### src/rtl/mem_wb_stage.sv
// mem_wb_stage: MEM/WB pipeline register with writeback data select and saturating retire counter.
// Define MEM_WB_FWD_EN to add the fwd_en/fwd_reg/fwd_data forwarding outputs.
module mem_wb_stage #(
    parameter int CNT_W = 32
) (
    input  logic             clk,
    input  logic             reset,
    input  logic             stall,
    input  logic             flush,
    input  logic             in_valid,
    input  logic             MemtoReg_in,
    input  logic             RegWrite_in,
    input  logic             ldurb_in,
    input  logic [4:0]       Rd_in,
    input  logic [63:0]      dm_address,
    input  logic [63:0]      dm_read_data,
    output logic             wb_valid,
    output logic             RegWrite_out,
    output logic [4:0]       wb_reg,
    output logic [63:0]      wb_data,
    output logic [CNT_W-1:0] retired
`ifdef MEM_WB_FWD_EN
    ,
    output logic             fwd_en,
    output logic [4:0]       fwd_reg,
    output logic [63:0]      fwd_data
`endif
);
    logic        valid, mtr, rw, ldurb;
    logic [4:0]  rd;
    logic [63:0] addr, rdata;
    logic        we;
    always_ff @(posedge clk or posedge reset) begin
        if (reset) begin
            valid   <= 1'b0;
            mtr     <= 1'b0;
            rw      <= 1'b0;
            ldurb   <= 1'b0;
            rd      <= '0;
            addr    <= '0;
            rdata   <= '0;
            retired <= '0;
        end else if (!stall) begin
            valid <= in_valid & ~flush;
            mtr   <= MemtoReg_in;
            rw    <= RegWrite_in;
            ldurb <= ldurb_in;
            rd    <= Rd_in;
            addr  <= dm_address;
            rdata <= dm_read_data;
            if (valid && retired != {CNT_W{1'b1}})
                retired <= retired + 1'b1;
        end
    end
    // X31 is XZR: never written
    assign we           = valid & rw & (rd != 5'd31);
    assign wb_valid     = valid;
    assign RegWrite_out = we & ~stall;
    assign wb_reg       = rd;
    assign wb_data      = mtr ? (ldurb ? {56'b0, rdata[7:0]} : rdata) : addr;
`ifdef MEM_WB_FWD_EN
    assign fwd_en   = we;
    assign fwd_reg  = rd;
    assign fwd_data = wb_data;
`endif
endmodule
### config.mk
export PLATFORM = ihp-sg13g2
export DESIGN_NAME = mem_wb_stage
export DESIGN_NICKNAME = d
export VERILOG_FILES = /design/src/rtl/mem_wb_stage.sv
export SDC_FILE = /design/constraint.sdc
export NUM_CORES = 1
export LEC_CHECK = 0
export ABC_CLOCK_PERIOD_IN_PS = 9100
export BUFFER_PORTS_ARGS = -buffer_cell sg13g2_buf_2
export CORE_MARGIN = 20
export CORE_UTILIZATION = 55
export DETAILED_ROUTE_END_ITERATION = 10
export GPL_ROUTABILITY_DRIVEN = 0
export PLACE_DENSITY = 0.87
export SLEW_MARGIN = 10
export SYNTH_ARGS = -nofsm -noshare
export SYNTH_HDL_FRONTEND = slang
export SYNTH_SLANG_ARGS = --single-unit
### constraint.sdc
create_clock -name clk -period 9.1 [get_ports clk]
set_input_delay 0.91 -clock clk [delete_from_list [all_inputs] [get_ports clk]]
set_output_delay 0.91 -clock clk [all_outputs]
set_load 0.01 [all_outputs]
### Word level (Yosys, flattened, before mapping)

Cells that the tools add are included.

* flip-flop bits (word level): 169
* input bits: 141
* output and inout port bits: 103

* add/sub/neg operators: 1
* equality and inequality tests: 2
* muxes and demuxes: 2
* bitwise gates (word level): 6
* reduce and logical (&&, ||, !) cells: 2

Operator list (count)
* $mux 64: 2
* $add 32x1->32 const B: 1
* $ne 32x32->1 const B: 1
* $ne 5x5->1 const B: 1
* $and 1x1->1: 4
* $not 1->1: 2
* $reduce_and 2->1: 1
* $logic_and 1x1->1: 1

### Longest topological paths before layout

Gate-level depths: netlist of the first run.

* word-level depth: 3
* mapped depth: 7
* gate-level depth less buffers: 5

### Worst setup path after synthesis of the first run

No wires, ideal clock.

* path kind: input -> output
* start point: input port stall
* end point: output port RegWrite_out
* arrival time: 1274 ps
* data required time: 8190 ps
* slack: 6916 ps
* stages: 4
* cells stage by stage: buf_8 > nor2b_1 > nand2_1 > a21oi_1

* word-level cells in the longest chain between the ends: 2

Ends and longest elaborated chain
* start, declared: line 8 `input logic stall,`
* $not 1->1: line 58 `assign RegWrite_out = we & ~stall;`
* $and 1x1->1: line 58
* end, declared: line 18 `output logic RegWrite_out,`

Every way passes these cells.

### Final worst setup path of the first run

* start point: register mtr
* end point: output port wb_data[54]

* word-level cells in the longest chain between the ends: 1

Ends and longest elaborated chain
* start, declared: line 29 `logic valid, mtr, rw, ldurb;`
* start signal, assigned: line 45 `mtr <= MemtoReg_in;`
* $mux 64: line 60 `assign wb_data = mtr ? (ldurb ? {56'b0, rdata[7:0]} : rdata) : addr;`
* end, declared: line 20 `output logic [63:0] wb_data,`

Every way passes these cells.

==> impl_metrics.json, run 1 <==
{
  "min_path_cells": 1,
  "worst_slack_ns": 6.16,
  "cts_tree": "done",
  "grt-ovfl-total": 0,
  "rsz0062_at_grt": "no",
  "cts_max_level": 5,
  "post-route-drc-count": 0,
  "wirelength_mm": 30.3,
  "die_h_microns": 197,
  "port_buffers": 243,
  "muxShareOfSynthArea_pct": 19.5,
  "synth_nets": 737,
  "synth_cells": 596,
  "clockBufferDepth": 3,
  "critPathMaxFanout": 8,
  "ys.flop_type": "dfrbpq_1",
  "critical_path.max_stage_delay_ns": 0.23,
  "fp.dieW_microns": 197,
  "holdWs_ns": 0.293,
  "tapCellCount": 0,
  "antenna_found_initial": 0,
  "wire_per_inst_microns": 32.8,
  "die_area_sq_mm": 0.0387,
  "synth.distinct_cells": 28,
  "crit_path_frequent_cell": "buf_1",
  "peakVddDrop_v": 0.00154,
  "p_leak_nw": 554,
  "final_max_slew_viol_count": 0,
  "final_cell_mix": "243 x buf_2, 169 x dfrbpq_1, 145 x mux2_1, 68 x inv_1, 68 x buf_1",
  "arrival_ns": 2.03,
  "synth_compound_area_share_pct": 5.07,
  "clk_pin_slew_ns": 0.02,
  "p_total_mw": 2.05,
  "drv_fanout": 1,
  "worstMarginPinSlew_ns": 0.323,
  "biggestRegsByFlops": "addr: 64 flops, rdata: 64 flops, retired: 32 flops",
  "hold_start": "retired[14]",
  "cts_buffers": 49,
  "setup-tns-final_ns": 0,
  "critPathCaptureType": "primary output",
  "rr_endpoint": "retired[2]",
  "finClkSkew_ns": 0.00472,
  "synth_comb_area_leader": "multiplexers",
  "cp.depth": 9,
  "start_util_pct": 57.1,
  "nNetsFinal": 1057,
  "timing.slew.headroom_pct": 87.1,
  "status": "finished, violations left",
  "reg2reg_from": "retired[12]",
  "drtIter0Drc": 363,
  "worstPathCellList": "inv_1, buf_1, buf_1, buf_1, buf_1, buf_1, a22oi_1, inv_1, buf_2",
  "synth-simple-area-share_pct": 6.50,
  "syn_to_final_growth_pct": 28.8,
  "synthXorXnorAreaFrac_pct": 2.69,
  "grt.total_usage_pct": 10.3,
  "ys_warn_count": 1,
  "mostFrequentLayoutCell": "buf_2",
  "hpwlAfterDp_mm": 24.3,
  "antennaDiodeCount": 0,
  "rr_worst_depth": 6,
  "vias_per_cell": 6.28,
  "synth-seq-area-share_pct": 61.3,
  "cts_num_sinks": 169,
  "coreArea_sq_mm": 0.0237,
  "cts_root_buf": "buf_8",
  "cts_resized": 0,
  "post-route-util_pct": 73.6,
  "grt_max_degree": 17,
  "preCtsSetupSlack_ns": 6.58,
  "max_freq_ghz": 0.340,
  "detail-route-antenna-nets": 0,
  "cts_setup_buffers": 0,
  "clock_latency_ns": 0.37,
  "power.density_mw_per_mm2": 118,
  "path_class": "reg2out",
  "critPathTopFamily": "buffers and inverters",
  "finalCriticalPeriod_ns": 2.94,
  "required_ns": 8.19,
  "fin_crit_sh_pct": 32.3,
  "cp_slowest_cell": "dfrbpq_1",
  "syn_area_sq_mm": 0.0135,
  "min_to": "retired[14]",
  "drtPass1Iterations": 4,
  "layout-drive-gt1-share_pct": 31.9,
  "rrSetupSlack_ns": 7.55,
  "grt_pass1_wl_mm": 45.5,
  "final_hold_viol_count": 0,
  "ctsHoldBuffers": 0,
  "finalSetupViolations": 0,
  "synth.avg_cell_area_sq_um": 22.7,
  "cp.buffers_inverters": 8,
  "failed_checks": "fanout limit",
  "grt_pass1_vias": 6106,
  "num_io_pins": 244,
  "synth-seq-cells": 169,
  "rows": 40,
  "max_cap_viol_count": 0,
  "start_kind": "flip-flop",
  "hold_class": "reg2reg",
  "dr_total_vias": 5799
}
## layer usage
metal / part of all wire [%] / routed length [microns] / track usage, %
Metal5: 0 / 0 / 0
Metal4: 3.0 / 921 / 0.263
Metal3: 40 / 12200 / 14.5
Metal2: 57 / 17200 / 27.9
## report_power, final
part	internal, mW	switching (mW)	total (mW)
clock network	0.524	0.238	0.762
logic	0.0978	0.0877	0.186
registers	1.07	0.0321	1.10
total	1.69	0.357	2.05
## per-stage QoR
step	instances	area (sq um)
after floorplan	596	13500
after CTS	923	17400
final	923	17400
after global placement	865	15900
after global routing	923	17400
after detailed placement	865	15900
## cell families after synthesis
kind of cell    Yosys count
flops                   169
mux                     145
buf+inv                 101
simple gates             91
compound gates           65
xor+xnor                 25
## synth_stat cells (7+ instances only)
library cell / instances / area [sq um]
dfrbpq_1: 169 / 8280
mux2_1: 145 / 2630
inv_1: 59 / 321
a22oi_1: 50 / 542
buf_1: 38 / 276
nand2_1: 26 / 189
xnor2_1: 19 / 276
nand3_1: 10 / 90.7
nand4_1: 9 / 98.0
nor3_1: 7 / 63.5
nor4_1: 7 / 76.2
o21ai_1: 7 / 63.5
## worst max-delay path by stage
stage / startpoint / slack (ns) / to
6_report: mtr / 6.16 / wb_data[54]
5_1_grt: mtr / 6.02 / wb_data[51]
4_1_cts: mtr / 6.20 / wb_data[54]
2_1_floorplan: reset / 5.11 / addr[0]
3_5_place_dp: stall / 6.58 / rdata[20]
3_3_place_gp: mtr / 6.68 / wb_data[51]
## cell type report
type	instances	area [sq um]
Timing Repair Buffer	311	2700
Clock inverter	9	49.0
Fill cell	900	6250
Clock buffer	49	1500
Sequential cell	169	8280
Inverter	59	321
Multi-Input combinational cell	326	4560
(Power assumes the default switching activity.)
==> run 2: changes to the inputs <==
ABC_AREA = 1   (was default)
ABC_CLOCK_PERIOD_IN_PS = 2500   (was 9100)
CORE_UTILIZATION = 48   (was 55)
PLACE_DENSITY = 0.8   (was 0.87)
clock period = 2.5 ns   (was 9.1 ns; I/O delays follow)
==> run 2 against run 1 <==
Net effect:
- the flow still finishes with violations (fanout limit)
- worst setup slack got worse by 6.0 ns
- non-clock buffer count rose by 31
- core utilization fell by 9.3 points
- register-to-register slack got worse by 7.4 ns
- critical path type is now reg2reg
- first-iteration DRC count fell by 14%
- sequential power rose to 3.6 times the previous value
- critical path depth rose by 5
- via count rose by 13%
- cell area rose by 4.9%
- die area rose by 16%
- power rose to 3.6 times the previous value
- count of clock-buffer cells in the layout did not move
==> impl_metrics.json, run 2 <==
{
  "cts_buffers": 49,
  "critPathCaptureType": "flip-flop",
  "start_kind": "flip-flop",
  "rows": 44,
  "layout-drive-gt1-share_pct": 25.6,
  "port_buffers": 243,
  "status": "finished, violations left",
  "synth_top_area_cell": "dfrbpq_1",
  "drv_fanout": 1,
  "drtIter0Drc": 311,
  "path_class": "reg2reg",
  "dr_total_vias": 6560,
  "syn_area_sq_mm": 0.0141,
  "start_util_pct": 49.7,
  "detail-route-antenna-nets": 0,
  "arrival_ns": 2.56,
  "die_area_sq_mm": 0.0447,
  "cts_tree": "done",
  "cts_max_level": 5,
  "max_cap_viol_count": 0,
  "clock_latency_ns": 0.37,
  "synth-seq-area-share_pct": 58.6,
  "grt_pass1_vias": 6883,
  "final_hold_viol_count": 0,
  "finClkSkew_ns": 0.00853,
  "wire_per_inst_microns": 27.0,
  "wirelength_mm": 31.5,
  "clk_pin_slew_ns": 0.03,
  "finalSetupViolations": 0,
  "cts_num_sinks": 169,
  "power.density_mw_per_mm2": 407,
  "fin_crit_sh_pct": 92.6,
  "final_max_slew_viol_count": 0,
  "nNetsFinal": 1302,
  "synthTopCellsByArea": "dfrbpq_1 59%, mux2_1 8.9%, nand2_1 7.2%, a21oi_1 5.0%, o21ai_1 4.4%",
  "ys.flop_type": "dfrbpq_1",
  "drtPass1Iterations": 4,
  "timing.slew.headroom_pct": 87.2,
  "final_cell_mix": "243 x buf_2, 169 x dfrbpq_1, 141 x nand2_1, 98 x buf_1, 97 x inv_1",
  "rrSetupSlack_ns": 0.18,
  "mostFrequentLayoutCell": "buf_2",
  "die_h_microns": 212,
  "instances_no_fill": 1168,
  "dp_cells": 1105,
  "hold_class": "in2reg",
  "finalCriticalPeriod_ns": 2.32,
  "p_leak_nw": 775,
  "biggestRegsByFlops": "addr: 64 flops, rdata: 64 flops, retired: 32 flops",
  "synth.avg_cell_area_sq_um": 17.3,
  "antenna_found_initial": 0,
  "cts_root_buf": "buf_8",
  "post-route-util_pct": 64.3,
  "synth_common_cells": "169 x dfrbpq_1, 141 x nand2_1, 89 x inv_1",
  "grt-ovfl-total": 0,
  "antennaDiodeCount": 0,
  "vias_per_cell": 5.62,
  "grt.total_usage_pct": 9.36,
  "failed_checks": "fanout limit",
  "tapCellCount": 0,
  "grt_max_degree": 17,
  "synth_most_common_cell": "dfrbpq_1",
  "required_ns": 2.75,
  "synth_cells": 814,
  "post-route-drc-count": 0,
  "grt_pass1_wl_mm": 48.3,
  "num_io_pins": 244,
  "syn_to_final_growth_pct": 29.4,
  "fp.dieW_microns": 212,
  "synth.distinct_cells": 21,
  "ys_warn_count": 1,
  "synth_nets": 955,
  "rsz0062_at_grt": "no",
  "peakVddDrop_v": 0.0114,
  "critPathMaxFanout": 8,
  "setup-tns-final_ns": 0,
  "max_freq_ghz": 0.432,
  "coreArea_sq_mm": 0.0284,
  "clockBufferDepth": 3,
  "synth-seq-cells": 169,
  "yosysTopAreaCellShare_pct": 58.6,
  "hpwlAfterDp_mm": 24.9,
  "worstMarginPinSlew_ns": 0.320
}
==> run 2: cell count changes in the layout (fill, tap and decap cells not counted), moves of 49 or more <==
| cell | before | now |
|---|---|---|
| a22oi_1 | 50 | 1 |
| o21ai_1 | 7 | 68 |
| nand2_1 | 26 | 141 |
| nor2_1 | 6 | 76 |
| mux2_1 | 145 | 69 |
| a21oi_1 | 6 | 78 |
==> run 2: what timing repair did <==
action / in CTS / in global routing
hold endpoints to repair: 0 / 1
setup buffers: 0 / 4
gates resized for setup: 0 / 1
setup endpoints to repair: 0 / 22
hold buffers: 0 / 1
==> run 2: kinds of logic (layout without fill, tap and decap cells) <==
kind of cell	count (synthesis)	count (layout)	synth area share [%]
and+or+nand+nor	276	276	15.3
muxes	69	69	8.87
buffers and inverters	135	489	5.90
DFF	169	169	58.6
AOI/OAI and AO/OA	147	147	9.46
xor gates and xnor gates	18	18	1.85
==> run 2: metrics by stage <==
| step | total power [mW] | hold slack, ns | worst slack, ns | instance area, sq um |
|---|---|---|---|---|
| after floorplan | 4.33 | 0.271 | 0.465 | 14100 |
| after global placement | 4.65 | 0.285 | 0.313 | 16700 |
| after detailed placement | 4.67 | 0.289 | 0.128 | 16700 |
| after CTS | 7.46 | 0.0303 | 0.128 | 18200 |
| after global routing | 7.68 | 0.00192 | 0.000775 | 18300 |
| final | 7.43 | 0.0465 | 0.185 | 18300 |
==> run 2: area by class of cell <==
cell class,count,area [sq um]
clock buffer,49,1500
sequential,169,8280
inverter,89,486
fill,1384,10200
timing repair buffer,342,2930
multi-input combinational,510,5020
clock inverter,9,49.0
==> run 2: worst paths after layout <==
kind                                        from  depth (start not counted)         end
worst min register to register         rdata[18]                          2   rdata[18]
max in group asynchronous                  reset                          5    addr[24]
worst min-delay path            dm_read_data[51]                          3   rdata[51]
worst max register to register        retired[0]                         14  retired[1]
min in group asynchronous                  reset                          2   rdata[40]
worst max-delay path                  retired[0]                         14  retired[1]
==> run 2: power by group <==
| group | total, mW | switching (mW) | internal (mW) |
|---|---|---|---|
| logic | 0.704 | 0.381 | 0.322 |
| registers | 3.94 | 0.0793 | 3.86 |
| clock network | 2.79 | 0.881 | 1.91 |
| total | 7.43 | 1.34 | 6.09 |
==> run 2: critical path, cell delays in order (launching register included) <==
cell      delay, ns
dfrbpq_1       0.23
nand2_2        0.10
nor3_2         0.16
nand4_1        0.23
nor3_2         0.20
nand4_1        0.13
nor3_1         0.12
nand4_1        0.18
nor3_2         0.13
nand4_1        0.15
buf_1          0.15
buf_1          0.13
buf_1          0.16
nand3_1        0.07
nand2_1        0.05
==> run 2: layer usage <==
layer / share of wire (%) / vias to the layer above / wire length [microns] / GRT usage (%)
Metal5: 0.0032 / - / 1 / 0
Metal4: 2.3 / 2 / 737 / 0
Metal3: 42 / 115 / 13400 / 14.3
Metal2: 55 / 2952 / 17400 / 24.3
Metal1: - / 3491 / - / -
